This design was run with a modified .lib file in place of the original IHP SG13G2 PDK's. Gate delays, capacitances and power were changed (see the excerpt below), so these are not the results of the original IHP SG13G2. The PDK's .lef, .gds and wire RC files are unchanged.

--- src/rtl/board_writer.sv ---
// board_writer: accepts a post-move 2048 board for one of two banks, spawns
// a tile in a pseudo-random empty cell, and commits board + occupancy mask.
//
// state     | meaning
// ----------+------------------------------------------------------------
// ST_IDLE   | waiting for an offer; wr_ready high
// ST_SCAN   | walking cells from the random start index looking for a hole
// ST_COMMIT | writing the latched board, mask and full flag to the bank
`timescale 1ns/1ps

module board_writer #(
   parameter logic [15:0] SEED = 16'hACE1
) (
   input  logic        clk,
   input  logic        rst_n,
   input  logic [3:0]  mode,
   input  logic        wr_valid,
   output logic        wr_ready,
   input  logic [63:0] wr_num,
   input  logic        wr_moved,
   input  logic        clear,
   output logic [63:0] num1,
   output logic [63:0] num2,
   output logic [15:0] judge1,
   output logic [15:0] judge2,
   output logic        full1,
   output logic        full2,
   output logic        done
);

   typedef enum logic [1:0] {
      ST_IDLE   = 2'd0,
      ST_SCAN   = 2'd1,
      ST_COMMIT = 2'd2
   } state_t;

   state_t      state;
   state_t      state_nxt;

   logic [15:0] lfsr;
   logic        lfsr_fb;

   logic [63:0] buf_num;
   logic        buf_bank2;
   logic [3:0]  idx;
   logic [3:0]  tile;
   logic [3:0]  scan_cnt;
   logic        exhausted;
   logic [15:0] buf_judge;

   logic        sel_bank2;
   logic        cell_empty;
   logic        accept;
   logic        scan_hit;
   logic        scan_last;
   logic        do_commit;

   assign sel_bank2  = (mode == 4'd2);
   assign cell_empty = (buf_num[{idx, 2'b00} +: 4] == 4'd0);
   assign wr_ready   = (state == ST_IDLE);

   // Fibonacci LFSR, taps 16,14,13,11 in right-shift form; nonzero seed keeps it out of the lock-up state.
   assign lfsr_fb = lfsr[0] ^ lfsr[2] ^ lfsr[3] ^ lfsr[5];

   // Free-running LFSR, advanced every cycle after reset.
   always_ff @(posedge clk or negedge rst_n) begin
      if (!rst_n) begin
         lfsr <= SEED;
      end else begin
         lfsr <= {lfsr_fb, lfsr[15:1]};
      end
   end

   // Occupancy mask of the latched board; committed alongside it.
   always_comb begin
      buf_judge = '0;
      for (int i = 0; i < 16; i++) begin
         buf_judge[i] = |buf_num[4*i +: 4];
      end
   end

   // FSM state register.
   always_ff @(posedge clk or negedge rst_n) begin
      if (!rst_n) begin
         state <= ST_IDLE;
      end else begin
         state <= state_nxt;
      end
   end

   // Next-state and control strobes; clear overrides everything, including a same-cycle offer.
   always_comb begin
      state_nxt = state;
      accept    = 1'b0;
      scan_hit  = 1'b0;
      scan_last = 1'b0;
      do_commit = 1'b0;
      if (clear) begin
         state_nxt = ST_IDLE;
      end else begin
         case (state)
            ST_IDLE: begin
               if (wr_valid) begin
                  accept    = 1'b1;
                  state_nxt = wr_moved ? ST_SCAN : ST_COMMIT;
               end
            end
            ST_SCAN: begin
               if (cell_empty) begin
                  scan_hit  = 1'b1;
                  state_nxt = ST_COMMIT;
               end else if (scan_cnt == 4'd15) begin
                  scan_last = 1'b1;
                  state_nxt = ST_COMMIT;
               end
            end
            ST_COMMIT: begin
               do_commit = 1'b1;
               state_nxt = ST_IDLE;
            end
            default: begin
               state_nxt = ST_IDLE;
            end
         endcase
      end
   end

   // Working copy of the board plus scan bookkeeping; the spawn lands here before commit.
   always_ff @(posedge clk or negedge rst_n) begin
      if (!rst_n) begin
         buf_num   <= '0;
         buf_bank2 <= 1'b0;
         idx       <= '0;
         tile      <= '0;
         scan_cnt  <= '0;
         exhausted <= 1'b0;
      end else if (clear) begin
         buf_num   <= '0;
         buf_bank2 <= 1'b0;
         scan_cnt  <= '0;
         exhausted <= 1'b0;
      end else if (accept) begin
         buf_num   <= wr_num;
         buf_bank2 <= sel_bank2;
         idx       <= lfsr[3:0];
         tile      <= (lfsr[7:4] == 4'd0) ? 4'd2 : 4'd1;
         scan_cnt  <= '0;
         exhausted <= 1'b0;
      end else if (scan_hit) begin
         buf_num[{idx, 2'b00} +: 4] <= tile;
      end else if (state == ST_SCAN) begin
         idx      <= idx + 4'd1;
         scan_cnt <= scan_cnt + 4'd1;
         if (scan_last) begin
            exhausted <= 1'b1;
         end
      end
   end

   // Bank registers: clear zeroes the mode-selected bank, commit writes the latched bank only.
   always_ff @(posedge clk or negedge rst_n) begin
      if (!rst_n) begin
         num1   <= '0;
         num2   <= '0;
         judge1 <= '0;
         judge2 <= '0;
         full1  <= 1'b0;
         full2  <= 1'b0;
         done   <= 1'b0;
      end else begin
         done <= do_commit;
         if (clear) begin
            if (sel_bank2) begin
               num2   <= '0;
               judge2 <= '0;
               full2  <= 1'b0;
            end else begin
               num1   <= '0;
               judge1 <= '0;
               full1  <= 1'b0;
            end
         end else if (do_commit) begin
            if (buf_bank2) begin
               num2   <= buf_num;
               judge2 <= buf_judge;
               full2  <= exhausted;
            end else begin
               num1   <= buf_num;
               judge1 <= buf_judge;
               full1  <= exhausted;
            end
         end
      end
   end

endmodule

--- config.mk ---
export PLATFORM = ihp-sg13g2
export DESIGN_NAME = board_writer
export DESIGN_NICKNAME = d
export VERILOG_FILES = /design/src/rtl/board_writer.sv
export SDC_FILE = /design/constraint.sdc
export NUM_CORES = 1
export LEC_CHECK = 0
export BUFFER_PORTS_ARGS = -buffer_cell sg13g2_buf_2
export CAP_MARGIN = 20
export CORE_ASPECT_RATIO = 1.1
export CORE_MARGIN = 30
export CORE_UTILIZATION = 50
export DETAILED_ROUTE_END_ITERATION = 10
export LIB_FILES = /design/modified/sg13g2_stdcell_typ_1p20V_25C.lib
export MAX_ROUTING_LAYER = Metal4
export PLACE_DENSITY = 0.85
export SYNTH_ARGS = -nofsm -noshare
export SYNTH_HDL_FRONTEND = slang
export SYNTH_SLANG_ARGS = --single-unit
export TNS_END_PERCENT = 1
--- constraint.sdc ---
create_clock -name clk -period 4.9 [get_ports clk]
set_input_delay 0.245 -clock clk [delete_from_list [all_inputs] [get_ports clk]]
set_output_delay 0.245 -clock clk [all_outputs]
set_load 0.005 [all_outputs]
--- ihp-sg13g2_excerpts/config.mk ---
# Some lines of ihp-sg13g2/config.mk
# A value set with ?= is a default, which the design's own settings replace.
export DONT_USE_CELLS += \
sg13g2_lgcp_1 \
sg13g2_sighold \
sg13g2_slgcp_1 \
sg13g2_dfrbp_2
export CORE_MARGIN ?= 17.5
export PLACE_DENSITY ?= 0.65
export MIN_ROUTING_LAYER    ?= Metal2
export MAX_ROUTING_LAYER    ?= Metal5
--- ihp-sg13g2_excerpts/tech.lef ---
# Some lines of ihp-sg13g2/lef/sg13g2_tech.lef
LAYER Metal2
  TYPE ROUTING ;
  DIRECTION VERTICAL ;
  PITCH 0.48 ;
  WIDTH 0.20 ;
END Metal2
LAYER Metal3
  TYPE ROUTING ;
  DIRECTION HORIZONTAL ;
  PITCH 0.42 ;
  WIDTH 0.20 ;
END Metal3
LAYER Metal4
  TYPE ROUTING ;
  DIRECTION VERTICAL ;
  PITCH 0.48 ;
  WIDTH 0.20 ;
END Metal4
LAYER Metal5
  TYPE ROUTING ;
  DIRECTION HORIZONTAL ;
  PITCH 0.42 ;
  WIDTH 0.20 ;
END Metal5
# Some lines of ihp-sg13g2/lef/sg13g2_stdcell.lef
SITE CoreSite
  CLASS CORE ;
  SIZE 0.48 BY 3.78 ;
END CoreSite
--- ihp-sg13g2_excerpts/setRC.tcl ---
# Some lines of ihp-sg13g2/setRC.tcl
# kohm/um and pF/um, for estimates until the routed wires are extracted.
set_layer_rc -layer Metal2 -resistance 2.53519E-03 -capacitance 1.69121E-04
set_layer_rc -layer Metal3 -resistance 1.54329E-03 -capacitance 1.82832E-04
set_layer_rc -layer Metal4 -resistance 6.31424E-04 -capacitance 1.66454E-04
set_layer_rc -layer Metal5 -resistance 6.84051E-04 -capacitance 8.57431E-05
set_wire_rc -signal -resistance 2.07259E-03 -capacitance 1.73072E-04
set_wire_rc -clock -resistance 2.48603E-03 -capacitance 1.44812E-04
--- ihp-sg13g2_excerpts/modified/cells.lib ---
/* Modified .lib (not the original IHP SG13G2 values) */
/* Excerpt of the modified library that the flow read. It holds, for a selection of cell families,
   the type with the most instances after synthesis of run 1. Some cells of the worst setup path
   after synthesis of run 1 are included. Some of that path's arcs have their delay table, with only
   the index points near the path's slews and loads. Where several tables fit an arc's edges, the
   slowest sets its delay; tables that set no delay on this path are left out. Further tables are
   examples, with their first few index points only. Other cells, attributes and tables are omitted.
   */
/* /design/modified/sg13g2_stdcell_typ_1p20V_25C.lib (modified) */
library (sg13g2_stdcell_typ_1p20V_25C) {
  delay_model : table_lookup;
  capacitive_load_unit (1,pf);
  leakage_power_unit : "1pW";
  time_unit : "1ns";
  voltage_unit : "1V";
  input_threshold_pct_fall : 50;
  input_threshold_pct_rise : 50;
  nom_voltage : 1.2;
  output_threshold_pct_fall : 50;
  output_threshold_pct_rise : 50;
  slew_lower_threshold_pct_fall : 20;
  slew_lower_threshold_pct_rise : 20;
  slew_upper_threshold_pct_fall : 80;
  slew_upper_threshold_pct_rise : 80;
  power_lut_template (POWER_7x7ds1) {
    variable_1 : input_transition_time;
    variable_2 : total_output_net_capacitance;
  }
  lu_table_template (TIMING_DELAY_7x7ds1) {
    variable_1 : input_net_transition;
    variable_2 : total_output_net_capacitance;
  }
  power_lut_template (passive_POWER_7x1ds1) {
    variable_1 : input_transition_time;
  }
  cell (sg13g2_a22oi_1) {
    area : 10.8486;
    cell_leakage_power : 126.367;
    pin (Y) {
      direction : "output";
      function : "!((A1*A2)+(B1*B2))";
      timing () {
        related_pin : "A1";
        timing_sense : negative_unate;
        timing_type : combinational;
        cell_rise (TIMING_DELAY_7x7ds1) {
          index_1 ("0.0186, 0.0966");
          index_2 ("0.001, 0.0234, 0.039");
          values ( \
            "0.0594828, 0.204105, 0.303315", \
            "0.0902308, 0.240742, 0.340362" \
          );
        }
      }
      internal_power () {
        related_pin : "B2";
        rise_power (POWER_7x7ds1) {
          index_1 ("0.0186, 0.0966");
          index_2 ("0.001, 0.0234, 0.039");
          values ( \
            "0.00216907, 0.00237389, 0.002364", \
            "0.0019471, 0.00218435, 0.00223499" \
          );
        }
      }
    }
    pin (A1) {
      direction : "input";
      capacitance : 0.00453127;
    }
    pin (A2) {
      direction : "input";
      capacitance : 0.00451971;
    }
    pin (B1) {
      direction : "input";
      capacitance : 0.00443529;
    }
    pin (B2) {
      direction : "input";
      capacitance : 0.00440247;
    }
  }
  cell (sg13g2_and2_1) {
    area : 9.072;
    cell_leakage_power : 184.397;
    pin (X) {
      direction : "output";
      function : "(A*B)";
      timing () {
        related_pin : "A";
        timing_sense : positive_unate;
        timing_type : combinational;
        cell_rise (TIMING_DELAY_7x7ds1) {
          index_1 ("0.0186, 0.0966");
          index_2 ("0.001, 0.0234");
          values ( \
            "0.0848608, 0.172905", \
            "0.126064, 0.215354" \
          );
        }
      }
    }
    pin (A) {
      direction : "input";
      capacitance : 0.00279682;
    }
    pin (B) {
      direction : "input";
      capacitance : 0.00278973;
    }
  }
  cell (sg13g2_buf_1) {
    area : 7.2576;
    cell_leakage_power : 137.896;
    pin (X) {
      direction : "output";
      function : "A";
      timing () {
        related_pin : "A";
        timing_sense : positive_unate;
        timing_type : combinational;
        cell_rise (TIMING_DELAY_7x7ds1) {
          index_1 ("0.0186, 0.0966");
          index_2 ("0.001, 0.0234");
          values ( \
            "0.057156, 0.132612", \
            "0.0954204, 0.171612" \
          );
        }
      }
    }
    pin (A) {
      direction : "input";
      capacitance : 0.00332718;
    }
  }
  cell (sg13g2_dfrbpq_1) {
    area : 48.9888;
    cell_leakage_power : 750.459;
    pin (Q) {
      direction : "output";
      function : "IQ";
      timing () {
        related_pin : "CLK";
        timing_sense : non_unate;
        timing_type : rising_edge;
        cell_fall (TIMING_DELAY_7x7ds1) {
          index_1 ("0.0186, 0.0966");
          index_2 ("0.001, 0.0234");
          values ( \
            "0.154285, 0.209118", \
            "0.191894, 0.246853" \
          );
        }
      }
    }
    pin (CLK) {
      direction : "input";
      capacitance : 0.00418222;
      internal_power () {
        rise_power (passive_POWER_7x1ds1) {
          index_1 ("0.0186, 0.0966");
          values ( \
            "0.00894791, 0.00863501" \
          );
        }
      }
    }
    pin (D) {
      direction : "input";
      capacitance : 0.00214363;
    }
    pin (RESET_B) {
      direction : "input";
      capacitance : 0.00768086;
    }
    ff (IQ,IQN) {
      clear : "RESET_B'";
      clocked_on : "CLK";
      next_state : "D";
    }
  }
  cell (sg13g2_inv_1) {
    area : 5.4432;
    cell_leakage_power : 93.8748;
    pin (Y) {
      direction : "output";
      function : "!(A)";
      timing () {
        related_pin : "A";
        timing_sense : negative_unate;
        timing_type : combinational;
        cell_rise (TIMING_DELAY_7x7ds1) {
          index_1 ("0.0186, 0.0966, 0.174");
          index_2 ("0.001, 0.0234, 0.039");
          values ( \
            "0.0199478, 0.08235, 0.124293", \
            "0.0386384, 0.123558, 0.167172", \
            "0.0479755, 0.156199, 0.2049" \
          );
        }
      }
      internal_power () {
        related_pin : "A";
        rise_power (POWER_7x7ds1) {
          index_1 ("0.0186, 0.0966");
          index_2 ("0.001, 0.0234");
          values ( \
            "0.00163984, 0.00210873", \
            "0.00163935, 0.00184772" \
          );
        }
      }
    }
    pin (A) {
      direction : "input";
      capacitance : 0.00372769;
    }
  }
  cell (sg13g2_mux2_1) {
    area : 18.144;
    cell_leakage_power : 275.9;
    pin (X) {
      direction : "output";
      function : "(!S*A0)+(S*A1)";
      timing () {
        related_pin : "S";
        timing_sense : negative_unate;
        timing_type : combinational;
        when : "(A0 * !A1)";
        cell_fall (TIMING_DELAY_7x7ds1) {
          index_1 ("0.174, 0.3294, 0.6408");
          index_2 ("0.001, 0.0234, 0.039");
          values ( \
            "0.220323, 0.295434, 0.336928", \
            "0.255111, 0.33033, 0.37171", \
            "0.305995, 0.381241, 0.422729" \
          );
        }
      }
    }
    pin (A0) {
      direction : "input";
      capacitance : 0.00350349;
    }
    pin (A1) {
      direction : "input";
      capacitance : 0.00363461;
    }
    pin (S) {
      direction : "input";
      capacitance : 0.00636339;
    }
  }
  cell (sg13g2_nand2_1) {
    area : 7.2576;
    cell_leakage_power : 138.93;
    pin (Y) {
      direction : "output";
      function : "!(A*B)";
    }
    pin (A) {
      direction : "input";
      capacitance : 0.00421346;
    }
    pin (B) {
      direction : "input";
      capacitance : 0.00434806;
    }
  }
  cell (sg13g2_nand2b_2) {
    area : 14.5152;
    pin (Y) {
      direction : "output";
      function : "!(!A_N*B)";
      timing () {
        related_pin : "B";
        timing_sense : negative_unate;
        timing_type : combinational;
        cell_fall (TIMING_DELAY_7x7ds1) {
          index_1 ("0.0186, 0.0966, 0.174");
          index_2 ("0.001, 0.0468, 0.078");
          values ( \
            "0.0406948, 0.191062, 0.289811", \
            "0.0718516, 0.252156, 0.352019", \
            "0.0891602, 0.305257, 0.411202" \
          );
        }
      }
    }
    pin (A_N) {
      direction : "input";
      capacitance : 0.00321153;
    }
    pin (B) {
      direction : "input";
      capacitance : 0.00819886;
    }
  }
  cell (sg13g2_nor2_1) {
    area : 7.2576;
    cell_leakage_power : 135.995;
    pin (Y) {
      direction : "output";
      function : "!(A+B)";
    }
    pin (A) {
      direction : "input";
      capacitance : 0.00340556;
    }
    pin (B) {
      direction : "input";
      capacitance : 0.00326935;
    }
  }
  cell (sg13g2_nor4_1) {
    area : 10.8864;
    pin (Y) {
      direction : "output";
      function : "!(A+B+C+D)";
      timing () {
        related_pin : "A";
        timing_sense : negative_unate;
        timing_type : combinational;
        cell_rise (TIMING_DELAY_7x7ds1) {
          index_1 ("0.0186, 0.0966");
          index_2 ("0.001, 0.0234");
          values ( \
            "0.179598, 0.593033", \
            "0.2188, 0.633443" \
          );
        }
      }
    }
    pin (A) {
      direction : "input";
      capacitance : 0.00334516;
    }
    pin (B) {
      direction : "input";
      capacitance : 0.00336336;
    }
    pin (C) {
      direction : "input";
      capacitance : 0.00332901;
    }
    pin (D) {
      direction : "input";
      capacitance : 0.0031725;
    }
  }
  cell (sg13g2_o21ai_1) {
    area : 9.072;
    cell_leakage_power : 111.443;
    pin (Y) {
      direction : "output";
      function : "!((A1+A2)*B1)";
      timing () {
        related_pin : "A2";
        timing_sense : negative_unate;
        timing_type : combinational;
        cell_rise (TIMING_DELAY_7x7ds1) {
          index_1 ("0.0966, 0.174");
          index_2 ("0.001, 0.0234");
          values ( \
            "0.104598, 0.29987", \
            "0.129165, 0.341286" \
          );
        }
      }
    }
    pin (A1) {
      direction : "input";
      capacitance : 0.00397843;
    }
    pin (A2) {
      direction : "input";
      capacitance : 0.00394191;
    }
    pin (B1) {
      direction : "input";
      capacitance : 0.00378736;
    }
  }
  cell (sg13g2_or2_1) {
    area : 9.072;
    cell_leakage_power : 95.3628;
    pin (X) {
      direction : "output";
      function : "(A+B)";
      timing () {
        related_pin : "A";
        timing_sense : positive_unate;
        timing_type : combinational;
        cell_rise (TIMING_DELAY_7x7ds1) {
          index_1 ("0.0186, 0.0966");
          index_2 ("0.001, 0.0234, 0.039");
          values ( \
            "0.057494, 0.124788, 0.169089", \
            "0.095401, 0.163229, 0.207584" \
          );
        }
      }
    }
    pin (A) {
      direction : "input";
      capacitance : 0.00298719;
    }
    pin (B) {
      direction : "input";
      capacitance : 0.00277952;
    }
  }
  cell (sg13g2_xnor2_1) {
    area : 14.5152;
    cell_leakage_power : 167.5;
    pin (Y) {
      direction : "output";
      function : "!(A^B)";
      timing () {
        related_pin : "A";
        timing_sense : non_unate;
        timing_type : combinational;
        cell_rise (TIMING_DELAY_7x7ds1) {
          index_1 ("0.0186, 0.0966");
          index_2 ("0.001, 0.0234, 0.039");
          values ( \
            "0.056028, 0.192007, 0.284637", \
            "0.0843959, 0.22514, 0.318145" \
          );
        }
      }
    }
    pin (A) {
      direction : "input";
      capacitance : 0.00854512;
    }
    pin (B) {
      direction : "input";
      capacitance : 0.00773423;
    }
  }
}
(results with the modified .lib)
After elaboration in Yosys (flattened, before gate mapping)
Index checks and enable logic that the tools add are counted.

Output and inout port bits: 164. Flip-flop bits (word level): 259. Bits of input ports: 73. Word-level logic and storage cells: 130.

Reductions and logical operators: 33. Bitwise logic cells: 4. Equal/unequal tests: 11. Mux-type cells: 61. Shifts and indexed selects: 3. Add/sub/neg operators: 3.

Operator list (count): $mux W64 (11); $mux W16 (8); $bwmux W64 (1); $reduce_or A4 Y1 (16); $shift A4 B8 Y64 const A (1); $shiftx A4 B8 Y64 (1); $shiftx A64 B7 Y4 (1); $mux W4 (7); $mux W1 (27); $mux W2 (6); $reduce_and A3 Y1 (4); $reduce_bool A3 Y1 (3); $add A4 B1 Y4 const B (2); $logic_not A4 Y1 (2); $neg A6 Y8 (1); $reduce_bool A2 Y1 (4); $ne A2 B2 Y1 const B (3); $reduce_and A2 Y1 (3); $eq A4 B2 Y1 const B (1); $eq A4 B4 Y1 const B (1); $ne A4 B4 Y1 const B (1); $pmux W2 S2 (1); $ne A3 B2 Y1 const B (1); $ne A3 B3 Y1 const B (1); other kinds (6) (8).

Depth between registers and ports, before layout
Gate-level depths: netlist of run 1.

Word-level depth: 10. Depth in mapped cells: 9. Depth with buffers taken out: 6.

Worst setup path after synthesis of run 1
Ideal clock, no wire load.

Path type: flip-flop to flip-flop. Start point: register buf_num[5]. End point: register buf_num[29]. Slack: 3014 ps. Clock period less this slack: 1886 ps. Stages on the path, launching flop included: 7. Arrival time: 1761 ps. Buffers on the path: 0. Required time: 4775 ps. Setup time: 125 ps. Cell sequence: dfrbpq_1 -> nor4_1 -> mux4_1 -> mux2_2 -> nand2b_2 -> o21ai_1 -> mux2_1.

Cells in the longest elaborated chain, start to end: 6.

RTL lines: start: declaration (line 43) `logic [63:0] buf_num;`; start signal: assignment (line 143) `buf_num <= wr_num;`; start signal: indexed assignment (line 150) `buf_num[{idx, 2'b00} +: 4] <= tile;`; $shiftx A64 B7 Y4 (line 59) `assign cell_empty = (buf_num[{idx, 2'b00} +: 4] == 4'd0);`; $logic_not A4 Y1 (line 59); $mux W1 (line 109) `if (cell_empty) begin`; $mux W1 (line 101) `case (state)`; $mux W1 (line 98) `if (clear) begin`; $reduce_bool A3 Y1 (no line).

No other way between the ends. A chain may end at the register's enable or synchronous reset.

Final worst setup path of run 1
Start point: input clear. End point: register num2[29].

Cells in the longest elaborated chain, start to end: 3. Elaborated cells between the ends (all ways): 6. Classes of those cells: eq/ne (1); mux (2); reduce/logical (3).

RTL lines: start: declaration (line 21) `input logic clear,`; $mux W1 (line 98); net do_commit (line 56) `logic do_commit;`; $reduce_bool A2 Y1 (no line); $reduce_and A3 Y1 (no line); end signal: assignment (line 184) `num2 <= buf_num;`; end: declaration (line 23) `output logic [63:0] num2,`.

The timed path passes the listed nets, and every way through them passes these cells.

Cells and area after synthesis of run 1, for the excerpt's cell types
Cells by type: dfrbpq_1 (count 257, total area 12590.1 sq um); inv_1 (count 200, total area 1088.6 sq um); a22oi_1 (count 151, total area 1638.1 sq um); nand2_1 (count 109, total area 791.1 sq um); o21ai_1 (count 96, total area 870.9 sq um); buf_1 (count 58, total area 420.9 sq um); nor2_1 (count 17, total area 123.4 sq um); nor4_1 (count 16, total area 174.2 sq um); mux2_1 (count 12, total area 217.7 sq um); and2_1 (count 12, total area 108.9 sq um); or2_1 (count 6, total area 54.4 sq um); xnor2_1 (count 4, total area 58.1 sq um); nand2b_2 (count 1, total area 14.5 sq um); other types (23) (count 114, total area 1400.7 sq um); all cells (count 1053, total area 19551.7 sq um).

Cell delays on the worst setup path before layout of run 1
Ideal clock, no wire load.

Path type: flip-flop to flip-flop. Clock arrival at the launching flip-flop: 0.0000 ns.

Arcs: dfrbpq_1 (arc CLK->Q, edge in and out rise->fall, input slew 0.0000 ns, load capacitance 0.0162 pF, cell delay 0.1824 ns); nor4_1 (arc A->Y, edge in and out fall->rise, input slew 0.0580 ns, load capacitance 0.0119 pF, cell delay 0.4005 ns); mux4_1 (arc A2->X, edge in and out rise->rise, input slew 0.4004 ns, load capacitance 0.0082 pF, cell delay 0.3342 ns); mux2_2 (arc A1->X, edge in and out rise->rise, input slew 0.0681 ns, load capacitance 0.0176 pF, cell delay 0.1570 ns); nand2b_2 (arc B->Y, edge in and out rise->fall, input slew 0.0654 ns, load capacitance 0.0229 pF, cell delay 0.1400 ns); o21ai_1 (arc A2->Y, edge in and out fall->rise, input slew 0.1265 ns, load capacitance 0.0212 pF, cell delay 0.2958 ns); mux2_1 (arc S->X, edge in and out rise->fall, input slew 0.2940 ns, load capacitance 0.0022 pF, cell delay 0.2511 ns).

Arrival time: 1.7610 ns. Required time: 4.7754 ns. Slack: 3.0145 ns.

(results with the modified .lib)
==> flow_summary.rst, run 1 <==
.. list-table::
   :header-rows: 1

   * - Metric
     - Value
   * - Total of max-cap violations
     - 0
   * - Worst slew margin
     - 68.9%
   * - Synth top cells by count
     - 257 x dfrbpq_1, 200 x inv_1, 151 x a22oi_1
   * - Global Route Metal3 Usage
     - 15.6%
   * - Total congestion overflow
     - 0
   * - Most frequent cell on the critical path
     - buf_1
   * - Startpoint class of the critical path
     - input pin
   * - All-layer global routing usage
     - 13.4%
   * - Die X-Extent
     - 249 um
   * - CTS resizes
     - 0
   * - Share of the clock period used by the worst path after layout
     - 53.9%
   * - Leakage dissipation
     - 1.46 uW
   * - Setup violations, final
     - 0
   * - Maximum ir drop on the vdd rail
     - 4.23 mV
   * - CTS buffer count
     - 42
   * - Post-route minimum period
     - 2.64 ns
   * - Max Root-Sink Buffers
     - 3
   * - Weighted congestion at the end of routability-driven global placement
     - 0.732
   * - Number of hold-slack violations in the final timing report
     - 0
   * - Smallest setup slack after layout
     - 2.26 ns
   * - Deepest level of the CTS H-tree
     - 3
   * - Area fraction in and, or, nand and nor cells after synthesis
     - 10.7%
   * - Post-route setup TNS
     - 0 ns
   * - Cell taking the most area after synthesis
     - dfrbpq_1
   * - Area of the die
     - 66,500 um^2
   * - Number of global-route vias before repair
     - 9,232
   * - Top Usage Layer GRT
     - Metal2
   * - Initial antenna violation count
     - 0
   * - Hold crit path type
     - in2reg
   * - Final Skew
     - 0.00778 ns
   * - Clock tree from TritonCTS
     - done
   * - Critical Path Fanout Max
     - 8
   * - Flops & latches, synth
     - 257
   * - DPL Wire Length
     - 39.8 mm
   * - Metal4 Resource Use GR
     - 0.586%
   * - Via count
     - 9,233
   * - Final max-slew violation count
     - 0
   * - Data arrival at the endpoint of the critical path
     - 2.94 ns
   * - Total number of placement rows
     - 54
   * - Largest net degree at the start of global routing
     - 9
   * - Area growth from synthesis to final layout
     - 23.4%
   * - Hold slack
     - 0.0378 ns
   * - Area of the core
     - 38,400 um^2
   * - Worst Path Required
     - 5.20 ns
   * - Unrepaired setup endpoints after global routing
     - false
   * - Main combinational cell family by area after synthesis
     - compound AO/OA/AOI/OAI gates
   * - Sink count of the clock tree
     - 257
   * - Post-synthesis cell area
     - 19,600 um^2
   * - # port buffers
     - 236
   * - Detailed-route wire length
     - 50.3 mm
   * - Post-synthesis compound-gate area fraction
     - 14.6%
   * - DR vias/cell
     - 6.64
   * - Most used standard cell by instance count after synthesis
     - dfrbpq_1
   * - Reg2reg setup slack
     - 2.31 ns
   * - Cell at the slowest stage of the critical path
     - dlygate4sd3_1
   * - Pre-CTS setup slack
     - 2.31 ns
   * - Initial Utilization
     - 50.9%
   * - Cell area power density
     - 200 nW/um^2
   * - Metal2 demand-to-capacity share in global routing
     - 23.5%
   * - Maximum clock frequency
     - 0.379 GHz
   * - TAP cells
     - 0
   * - Routed Antenna Nets
     - 0
   * - Final net count
     - 1,457
   * - Yosys warning count
     - 1
   * - CP Cell Sequence
     - dlygate4sd3_1 > buf_2 > nor3_2 > and2_1 > buf_1 > buf_1 > buf_1 > buf_1 > buf_1 > a22oi_1 > inv_1
   * - Clk Latency, worst-skew pair
     - 0.42 ns
   * - Utilization after layout
     - 62.8%
   * - Worst Max-Slew Pin Slew
     - 0.780 ns
   * - Ratio of cells with drive above 1 in the final layout
     - 21.8%
   * - Number of different library cells in the post-synthesis netlist
     - 36
   * - CP peak stage delay
     - 0.45 ns
   * - Count of boundary I/O pins
     - 237
   * - Antenna diode instance count
     - 0
   * - Area share of the largest cell type after synthesis
     - 64.4%
   * - Path type of the worst setup path
     - in2reg
   * - Xor and xnor area share after synthesis
     - 0.371%
   * - Multiplexer fraction of the synthesized cell area
     - 1.80%
   * - DRC marker count from the first detailed-route iteration
     - 823
   * - Fill cell instance count of the final layout
     - 1,789
   * - Share of synthesized area occupied by flip-flops and latches
     - 64.4%
   * - Number of max-fanout violations in the final report
     - 0
   * - Prevailing post-synth register cell
     - dfrbpq_1
   * - First-pass GRT wire length
     - 73.3 mm
   * - Mapped Nets
     - 1,126
   * - Instance count of the mapped netlist
     - 1,053
   * - Biggest area contributors in the synthesized netlist
     - dfrbpq_1 64%, a22oi_1 8.4%, inv_1 5.6%
   * - Avg WL per Cell
     - 36.2 um
   * - Post-Syn Area per Cell
     - 18.6 um^2
   * - Vertical extent of the die
     - 267 um
   * - Number of search-and-repair iterations in the first detailed-routing pass
     - 4
   * - Run status
     - completed
   * - Clock-pin slew reported for the worst setup and hold paths after clock tree synthesis
     - 0.03 ns
   * - Clk root buf
     - buf_8
   * - Critical Path Sink Type
     - register
   * - Number of DRC violations after detailed routing
     - 0
==> placed cells by master (no fill, tap or decap), drive strengths merged <==
| cell | count |
|---|---|
| a21o | 7 |
| a21oi | 22 |
| a221oi | 4 |
| a22oi | 151 |
| and2 | 12 |
| and3 | 4 |
| and4 | 1 |
| buf | 401 |
| dfrbpq | 257 |
| dlygate4sd3 | 1 |
| inv | 200 |
| mux2 | 13 |
| mux4 | 3 |
| nand2 | 110 |
| nand2b | 10 |
| nand3 | 11 |
| nand3b | 5 |
| nand4 | 4 |
| nor2 | 18 |
| nor2b | 7 |
| nor3 | 14 |
| nor4 | 24 |
| o21ai | 96 |
| or2 | 6 |
| or3 | 2 |
| or4 | 3 |
| xnor2 | 4 |
| xor2 | 1 |
==> worst paths after layout <==
kind / from / end / cells past startpoint
setup / recovery: clear / num2[29] / 11
hold / removal: wr_num[2] / buf_num[2] / 3
setup reg to reg: state[0] / buf_num[44] / 6
hold reg to reg: lfsr[9] / lfsr[8] / 0
max in group asynchronous: rst_n / num1[7] / 6
min in group asynchronous: rst_n / judge2[10] / 1
==> power breakdown <==
group          switching [uW]  internal [uW]
Clock                     862            901
Sequential                106           2430
Combinational             377            146
==> cell type report <==
class	instances	area [um^2]	share of cell area, %
Inverter	200	1090	4.51
Timing Repair Buffer	351	2980	12.4
Sequential cell	257	12600	52.2
Clock buffer	51	2080	8.62
Multi-Input combinational cell	532	5390	22.3
==> state kept, by name, indices dropped and copies added (netlist names) <==
register   cells
idx            4
num2          64
judge2        16
num1          64
tile           2
scan_cnt       4
state          2
lfsr          16
full2          1
buf_num       64
full1          1
exhausted      1
done           1
buf_bank2      1
judge1        16
==> routing by layer <==
| layer | vias to the layer above | wire [um] |
|---|---|---|
| Metal5 | - | 0 |
| Metal3 | 375 | 23100 |
| Metal1 | 4434 | - |
| Metal2 | 4424 | 24700 |
| Metal4 | 0 | 2580 |
==> logic make-up after synthesis <==
| group | count (synthesis) |
|---|---|
| AND/OR/NAND/NOR | 231 |
| buffers and inverters | 264 |
| AO/OA/AOI/OAI | 280 |
| multiplexers | 16 |
| flip-flops | 257 |
| XOR/XNOR | 5 |
==> critical path, delay by kind of cell <==
| family | cells | cell delay, ns |
|---|---|---|
| buf+inv | 8 | 1.94 |
| simple gates | 2 | 0.58 |
| compound gates | 1 | 0.17 |
==> timing repair <==
| item | 4_1_cts | 5_1_grt |
|---|---|---|
| setup buffers | 0 | 0 |
| endpoints found under the hold margin | 0 | 1 |
| hold buffers | 0 | 1 |
==> stage by stage <==
| step | cells | area [um^2] | power, uW |
|---|---|---|---|
| after floorplan | 1053 | 19600 | 2850 |
| after global placement | 1339 | 22000 | 3040 |
| after detailed placement | 1339 | 22000 | 3060 |
| after CTS | 1390 | 24100 | 4810 |
| after global routing | 1391 | 24100 | 4950 |
| final | 1391 | 24100 | 4820 |
(Power assumes the default switching activity.)
==> run 2, diff against run 1 <==
clock period = 2.7 ns   (was 4.9 ns; I/O delays follow)
(results with the modified .lib)
==> run 2 against run 1 <==
Against the previous run:
- sequential share of layout area is 2.3 points lower
- global-route usage is 1.3 points higher
- sequential power is 82% higher
- register-to-register slack worse by 2.1 ns
- largest cell class unchanged
- largest power group unchanged
==> flow_summary.rst, run 2 (synthesized netlist as in run 1, its figures left out) <==
.. list-table::
   :header-rows: 1

   * - Metric
     - Value
   * - Setup violations, final
     - 0 (unchanged)
   * - Post-route minimum period
     - 2.45 ns
   * - Number of max-fanout violations in the final report
     - 0 (unchanged)
   * - Largest registers ranked by flip-flop count
     - buf_num (64), num1 (64), num2 (64)
   * - Hold bufs inserted after CTS
     - 58 (+58)
   * - Final Skew
     - 0.0123 ns (+0.00455 ns)
   * - Ratio of cells with drive above 1 in the final layout
     - 21.4% (-0.35 points)
   * - Most common cell after layout, fill and taps aside
     - dfrbpq_1
   * - Number of hold-slack violations in the final timing report
     - 0 (unchanged)
   * - TAP cells
     - 0 (unchanged)
   * - Vertical extent of the die
     - 267 um (unchanged)
   * - Antenna diode instance count
     - 0 (unchanged)
   * - Initial antenna violation count
     - 0 (unchanged)
   * - Max Root-Sink Buffers
     - 3 (unchanged)
   * - Worst slew margin
     - 69.9% (+1.0 points)
   * - Number of DRC violations after detailed routing
     - 0 (unchanged)
   * - Area post-placement
     - 22,200 um^2 (+0.89%)
   * - Maximum clock frequency
     - 0.408 GHz
   * - Clk Latency, worst-skew pair
     - 0.43 ns (about the same)
   * - End of the worst register-to-register path
     - buf_num[28]
   * - Sink count of the clock tree
     - 257 (unchanged)
   * - Number of global-route vias before repair
     - 9,634 (+4.4%)
   * - Run status
     - completed
   * - CTS buffer count
     - 42 (unchanged)
   * - Maximum ir drop on the vdd rail
     - 8.78 mV (+110%)
   * - Total area of sequential cells
     - 12,600 um^2 (unchanged)
   * - Clock-pin slew reported for the worst setup and hold paths after clock tree synthesis
     - 0.04 ns (about the same)
   * - DR vias/cell
     - 6.70 (+0.99%)
   * - Post-route design area
     - 25,300 um^2 (+4.7%)
   * - Leakage dissipation
     - 1.40 uW (-4.0%)
   * - Detailed-route wire length
     - 55.1 mm (+9.5%)
   * - CTS resizes
     - 0 (unchanged)
   * - Post-CTS Setup Repair Bufs
     - 0 (unchanged)
   * - Reg2reg setup slack
     - 0.25 ns (-2.06 ns)
   * - WHS Endpoint
     - buf_num[61]
   * - Startpoint class of the critical path
     - register
   * - Final max-slew violation count
     - 0 (unchanged)
   * - Die X-Extent
     - 249 um (unchanged)
   * - DPL Wire Length
     - 40.1 mm (+0.77%)
   * - Startpoint of the worst setup timing path
     - buf_num[13]
   * - Clock tree from TritonCTS
     - done
   * - Hold Crit Start
     - wr_num[61]
   * - Worst-case reg-to-reg path depth
     - 6 (unchanged)
   * - Count of boundary I/O pins
     - 237 (unchanged)
   * - Fill cell instance count of the final layout
     - 1,675 (-6.4%)
   * - Number of search-and-repair iterations in the first detailed-routing pass
     - 5 (+1)
   * - First-pass GRT wire length
     - 80.1 mm (+9.3%)
   * - Routed Antenna Nets
     - 0 (unchanged)
   * - Worst Max-Slew Pin Slew
     - 0.755 ns (-0.0252 ns)
   * - Total area of multi-input combinational cells
     - 5390 um^2 (unchanged)
   * - Unrepaired setup endpoints after global routing
     - false
   * - Critical Path Fanout Max
     - 6 (-2)
   * - Avg WL per Cell
     - 37.5 um (+3.6%)
   * - Share of the clock period used by the worst path after layout
     - 90.7%
   * - Largest net degree at the start of global routing
     - 9 (unchanged)
   * - Hold crit path type
     - in2reg
   * - Path type of the worst setup path
     - reg2reg
   * - R2r startpoint
     - buf_num[13]
   * - Clk root buf
     - buf_8
   * - Data arrival at the endpoint of the critical path
     - 2.75 ns (-0.19 ns)
   * - Total number of placement rows
     - 54 (unchanged)
   * - All-layer global routing usage
     - 14.7% (+1.3 points)
   * - # port buffers
     - 236 (unchanged)
   * - Initial Utilization
     - 50.9% (unchanged)
   * - Commonest non-fill, non-tap cells in the layout
     - 257 x dfrbpq_1, 248 x buf_2, 200 x inv_1
   * - Cell area power density
     - 351 nW/um^2 (+76%)
   * - Weighted congestion at the end of routability-driven global placement
     - 0.746 (+1.8%)
   * - Deepest level of the CTS H-tree
     - 3 (unchanged)
   * - Total congestion overflow
     - 0 (unchanged)
   * - Area of the core
     - 38,400 um^2 (unchanged)
   * - Total of max-cap violations
     - 0 (unchanged)
   * - Hold Crit Depth
     - 4 (+1)
   * - Critical Path Sink Type
     - register
   * - Worst Path Required
     - 3.00 ns (-2.20 ns)
   * - Area of the die
     - 66,500 um^2 (unchanged)
   * - Via count
     - 9,854 (+6.7%)
   * - Final net count
     - 1,536 (+5.4%)
   * - DRC marker count from the first detailed-route iteration
     - 783 (-4.9%)
   * - Post-route setup TNS
     - 0 ns (unchanged)
   * - Area growth from synthesis to final layout
     - 29.1%
[run 2: cell types whose count changed in the layout (fill, tap and decap cells not counted)]
cell	previous run	this run
dlygate4sd3_1	1	58
buf_2	237	248
buf_1	114	124
buf_8	9	10
[run 2: cell type report]
cell class | instances | share of cell area [%]
clock buffer | 51 | 8.24
inverter | 200 | 4.31
multi-input combinational | 532 | 21.3
sequential | 257 | 49.8
timing repair buffer | 430 | 16.3
[run 2: per-stage QoR]
stage          cells  hold slack (ns)  total power, uW  worst slack, ns  util [%]
2_1_floorplan   1053            0.186             5160            0.814         -
3_3_place_gp    1361            0.187             5540            0.386      57.9
3_5_place_dp    1361            0.188             5580            0.325      57.9
4_1_cts         1470           0.0589             8810            0.269      65.8
5_1_grt         1470           0.0680             9090            0.139      65.8
6_report        1470           0.0922             8870            0.250      65.8
[run 2: worst max-delay path by stage]
stage,end,depth (start not counted)
2_1_floorplan,buf_num[29],6
3_3_place_gp,buf_num[17],6
3_5_place_dp,buf_num[16],6
4_1_cts,buf_num[16],6
5_1_grt,buf_num[29],6
6_report,buf_num[28],6
[run 2: report_power, final]
group | switching [uW] | internal (uW)
registers | 193 | 4400
clock network | 1600 | 1640
logic | 730 | 307
[run 2: layer usage]
layer / up-vias / wire, um / track usage, %
Metal5: - / 0 / -
Metal2: 4718 / 26900 / 26.5
Metal1: 4611 / - / -
Metal3: 525 / 23700 / 15.9
Metal4: 0 / 4480 / 1.49
[run 2: worst max-delay path: stages, from the launching register on]
cell and delay (ns):
dfrbpq_1 0.21, nor4_1 0.60, mux4_1 0.42, mux2_2 0.19, nand2b_2 0.20, o21ai_1 0.42
mux2_1 0.29
==> run 3, diff against run 2 <==
ABC_AREA = 1   (was default)
PLACE_DENSITY = 0.84   (was 0.85)
(results with the modified .lib)
==> run 3 against run 2 <==
Against the previous run:
- non-clock buffer count rose by 5
- sequential share of layout area down 2.8 points
- synthesized cell count is 23% higher
- sequential power increased by 15%
- combinational power is 88% higher
- largest cell class unchanged
==> flow_summary.rst, run 3 <==
.. list-table::
   :header-rows: 1

   * - Metric
     - Value
   * - Share of the clock period used by the worst path after layout
     - 86.9% (-3.8 points)
   * - Area of the core
     - 42,700 um^2 (+11%)
   * - CP Cell Sequence
     - nand2_2 > a21oi_2 > nor2_1 > nor2b_2 > nor3_2 > nor2_2 > nor2_2 > buf_1 > nand2_2 > nor2b_1
   * - Critical Path Fanout Max
     - 7 (+1)
   * - Hold crit path type
     - in2reg
   * - Largest net degree at the start of global routing
     - 9 (unchanged)
   * - Int Pwr
     - 7120 uW (+12%)
   * - Post-synthesis cell area
     - 21,700 um^2 (+11%)
   * - Net switching power figure
     - 3320 uW (+32%)
   * - Data arrival at the endpoint of the critical path
     - 2.64 ns (-0.11 ns)
   * - Initial Utilization
     - 50.7% (-0.18 points)
   * - Cell at the slowest stage of the critical path
     - nand2_2
   * - Number of global-route vias before repair
     - 10,600 (+10%)
   * - Total congestion overflow
     - 0 (unchanged)
   * - DPL Wire Length
     - 43.3 mm (+7.9%)
   * - CP peak stage delay
     - 0.32 ns (-0.28 ns)
   * - Largest registers ranked by flip-flop count
     - buf_num (64), num1 (64), num2 (64)
   * - Instance count of the mapped netlist
     - 1,299 (+23%)
   * - Number of search-and-repair iterations in the first detailed-routing pass
     - 4 (-1)
   * - Synth top cells by count
     - 257 x dfrbpq_1, 245 x inv_1, 175 x o21ai_1
   * - Share of synthesized area occupied by flip-flops and latches
     - 58.1% (-6.3 points)
   * - Number of max-fanout violations in the final report
     - 0 (unchanged)
   * - Post-route minimum period
     - 2.35 ns (-0.104 ns)
   * - Most common cell after layout, fill and taps aside
     - dfrbpq_1
   * - Path type of the worst setup path
     - reg2reg
   * - Vertical extent of the die
     - 278 um (+4.1%)
   * - Number of hold-slack violations in the final timing report
     - 0 (unchanged)
   * - TAP cells
     - 0 (unchanged)
   * - Final net count
     - 1,770 (+15%)
   * - Weighted congestion at the end of routability-driven global placement
     - 0.706 (-5.3%)
   * - Post-route setup TNS
     - 0 ns (unchanged)
   * - Most used standard cell by instance count after synthesis
     - dfrbpq_1
   * - Leakage dissipation
     - 1.61 uW (+15%)
   * - Cell area power density
     - 390 nW/um^2 (+11%)
   * - DRC marker count from the first detailed-route iteration
     - 723 (-7.7%)
   * - DR vias/cell
     - 6.19 (-7.7%)
   * - Clock share of power
     - 30.7% (-5.8 points)
   * - Hold slack
     - 0.0304 ns (-0.0618 ns)
   * - CTS resizes
     - 0 (unchanged)
   * - Clock tree from TritonCTS
     - done
   * - Avg WL per Cell
     - 31.7 um (-15%)
   * - Max Root-Sink Buffers
     - 3 (unchanged)
   * - Yosys warning count
     - 1 (unchanged)
   * - Final Skew
     - 0.0141 ns (+0.00174 ns)
   * - Part of the total power dissipated in sequential elements
     - 50.5% (-1.3 points)
   * - Kind of cell adding the most delay to the critical path
     - simple AND/OR/NAND/NOR gates
   * - Worst Path Required
     - 2.99 ns (about the same)
   * - Prevailing post-synth register cell
     - dfrbpq_1
   * - Area share of the largest cell type after synthesis
     - 58.1% (-6.3 points)
   * - Total number of placement rows
     - 57 (+5.6%)
   * - Ratio of cells with drive above 1 in the final layout
     - 20.7% (-0.71 points)
   * - Unrepaired setup endpoints after global routing
     - false
   * - Total of max-cap violations
     - 0 (unchanged)
   * - Count of boundary I/O pins
     - 237 (unchanged)
   * - First-pass GRT wire length
     - 79.1 mm (-1.3%)
   * - Maximum clock frequency
     - 0.426 GHz (+4.4%)
   * - Via count
     - 10,500 (+7.0%)
   * - Cell taking the most area after synthesis
     - dfrbpq_1
   * - Post-CTS Setup Repair Bufs
     - 0 (unchanged)
   * - CTS buffer count
     - 42 (unchanged)
   * - Critical path buffer and inverter count
     - 1 (+1)
   * - All-layer global routing usage
     - 13.3% (-1.4 points)
   * - Die X-Extent
     - 259 um (+4.0%)
   * - Number of DRC violations after detailed routing
     - 0 (unchanged)
   * - # port buffers
     - 236 (unchanged)
   * - Biggest area contributors in the synthesized netlist
     - dfrbpq_1 58%, o21ai_1 7.3%, inv_1 6.2%
   * - Sink count of the clock tree
     - 257 (unchanged)
   * - Maximum ir drop on the vdd rail
     - 9.02 mV (+2.8%)
   * - Fill cell instance count of the final layout
     - 2,087 (+25%)
   * - Detailed-route wire length
     - 54.0 mm (-2.0%)
   * - Deepest level of the CTS H-tree
     - 3 (unchanged)
   * - Number of different library cells in the post-synthesis netlist
     - 33 (-8.3%)
   * - Startpoint class of the critical path
     - register
   * - Worst Max-Slew Pin Slew
     - 0.727 ns (-0.0281 ns)
   * - Routed Antenna Nets
     - 0 (unchanged)
   * - Area of the die
     - 72,000 um^2 (+8.2%)
   * - Flops & latches, synth
     - 257 (unchanged)
   * - Critical Path Sink Type
     - register
   * - Antenna diode instance count
     - 0 (unchanged)
   * - Combinational fraction of design power
     - 18.7% (+7.0 points)
   * - Clock-pin slew reported for the worst setup and hold paths after clock tree synthesis
     - 0.04 ns (about the same)
   * - Setup violations, final
     - 0 (unchanged)
   * - Number of placed instances with taps included
     - 1,628 (+20%)
   * - Initial antenna violation count
     - 0 (unchanged)
   * - Run status
     - completed
   * - Commonest non-fill, non-tap cells in the layout
     - 257 x dfrbpq_1, 246 x buf_2, 245 x inv_1
   * - Mapped Nets
     - 1,372 (+22%)
   * - Switching part of the total
     - 31.8% (+3.4 points)
   * - Area growth from synthesis to final layout
     - 23.6%
   * - Count of placed standard cells in the final layout, fillers left out
     - 1,704 (+16%)
   * - Clk Latency, worst-skew pair
     - 0.43 ns (about the same)
   * - Worst slew margin
     - 71.0% (+1.1 points)
   * - Clk root buf
     - buf_8
   * - Post-Syn Area per Cell
     - 16.7 um^2 (-10%)
   * - Final max-slew violation count
     - 0 (unchanged)
==> run 3: changes by cell type after synthesis, sizes merged, moves of 19 or more <==
cell / delta
nor4: -23
mux2: +19
nand2: -45
nand3: +125
inv: +48
nor2b: +29
a21oi: +125
nor2: +54
a22oi: -149
o21ai: +79
==> run 3: metrics by stage <==
step                instance area (um^2)  setup WS, ns  util [%]  total power [uW]
floorplan                          21700         0.843         -              6330
global placement                   24300         0.356      56.9              7140
detailed placement                 24300         0.259      56.9              7220
CTS                                26700         0.294      62.6             10400
global route                       26800        0.0942      62.7             10800
finish                             26800         0.353      62.7             10400
==> run 3: tightest hold or removal path, stage by stage <==
cell	delay [ns]
buf_2	0.06
nor2b_1	0.11
a21oi_1	0.06
inv_1	0.04
==> run 3: worst paths after layout <==
| kind | from | cells after the start | endpoint | slack [ns] |
|---|---|---|---|---|
| max | idx[1] | 10 | scan_cnt[0] | 0.35 |
| min | wr_num[15] | 4 | buf_num[15] | 0.03 |
| max reg2reg | idx[1] | 10 | scan_cnt[0] | 0.35 |
| min reg2reg | lfsr[11] | 0 | lfsr[10] | 0.20 |
| max in group asynchronous | rst_n | 4 | num1[35] | 1.70 |
| min in group asynchronous | rst_n | 1 | lfsr[5] | 0.07 |
==> run 3: logic make-up (layout without fill, tap and decap cells) <==
group	after synthesis	count (layout)	share of synthesized area, %
xor+xnor	4	4	0.268
flops	257	257	58.1
mux	32	32	2.68
simple gates	352	352	14.7
compound gates	325	325	14.1
buf+inv	329	734	10.1
==> run 3: area by class of cell <==
class                   count  area (um^2)  share of cell area (%)
repair buffers            435         3870                    14.4
inverters                 248         1360                    5.07
clock buffers              51         2080                    7.77
multi-input cells         713         6880                    25.7
flip-flops and latches    257        12600                    47.0
==> run 3: metal layers <==
metal / global-route usage (%) / wire [um] / vias to the layer above
Metal2: 24.8 / 28100 / 4912
Metal1: - / - / 5219
Metal4: 0.564 / 3340 / 0
Metal3: 14.4 / 22600 / 411
Metal5: - / 0 / -
==> run 3: power by group through the flow <==
| stage | sequential, uW | combinational [uW] | clock [uW] |
|---|---|---|---|
| floorplan | 5200 | 1120 | 0 |
| global placement | 5280 | 1860 | 0 |
| detailed placement | 5310 | 1910 | 0 |
| CTS | 5280 | 1950 | 3220 |
| global route | 5330 | 2150 | 3350 |
| finish | 5280 | 1960 | 3210 |
==> run 3: timing repair <==
item,CTS,global route
setup endpoints to repair,0,0
hold buffers,22,3
hold endpoints to repair,22,3
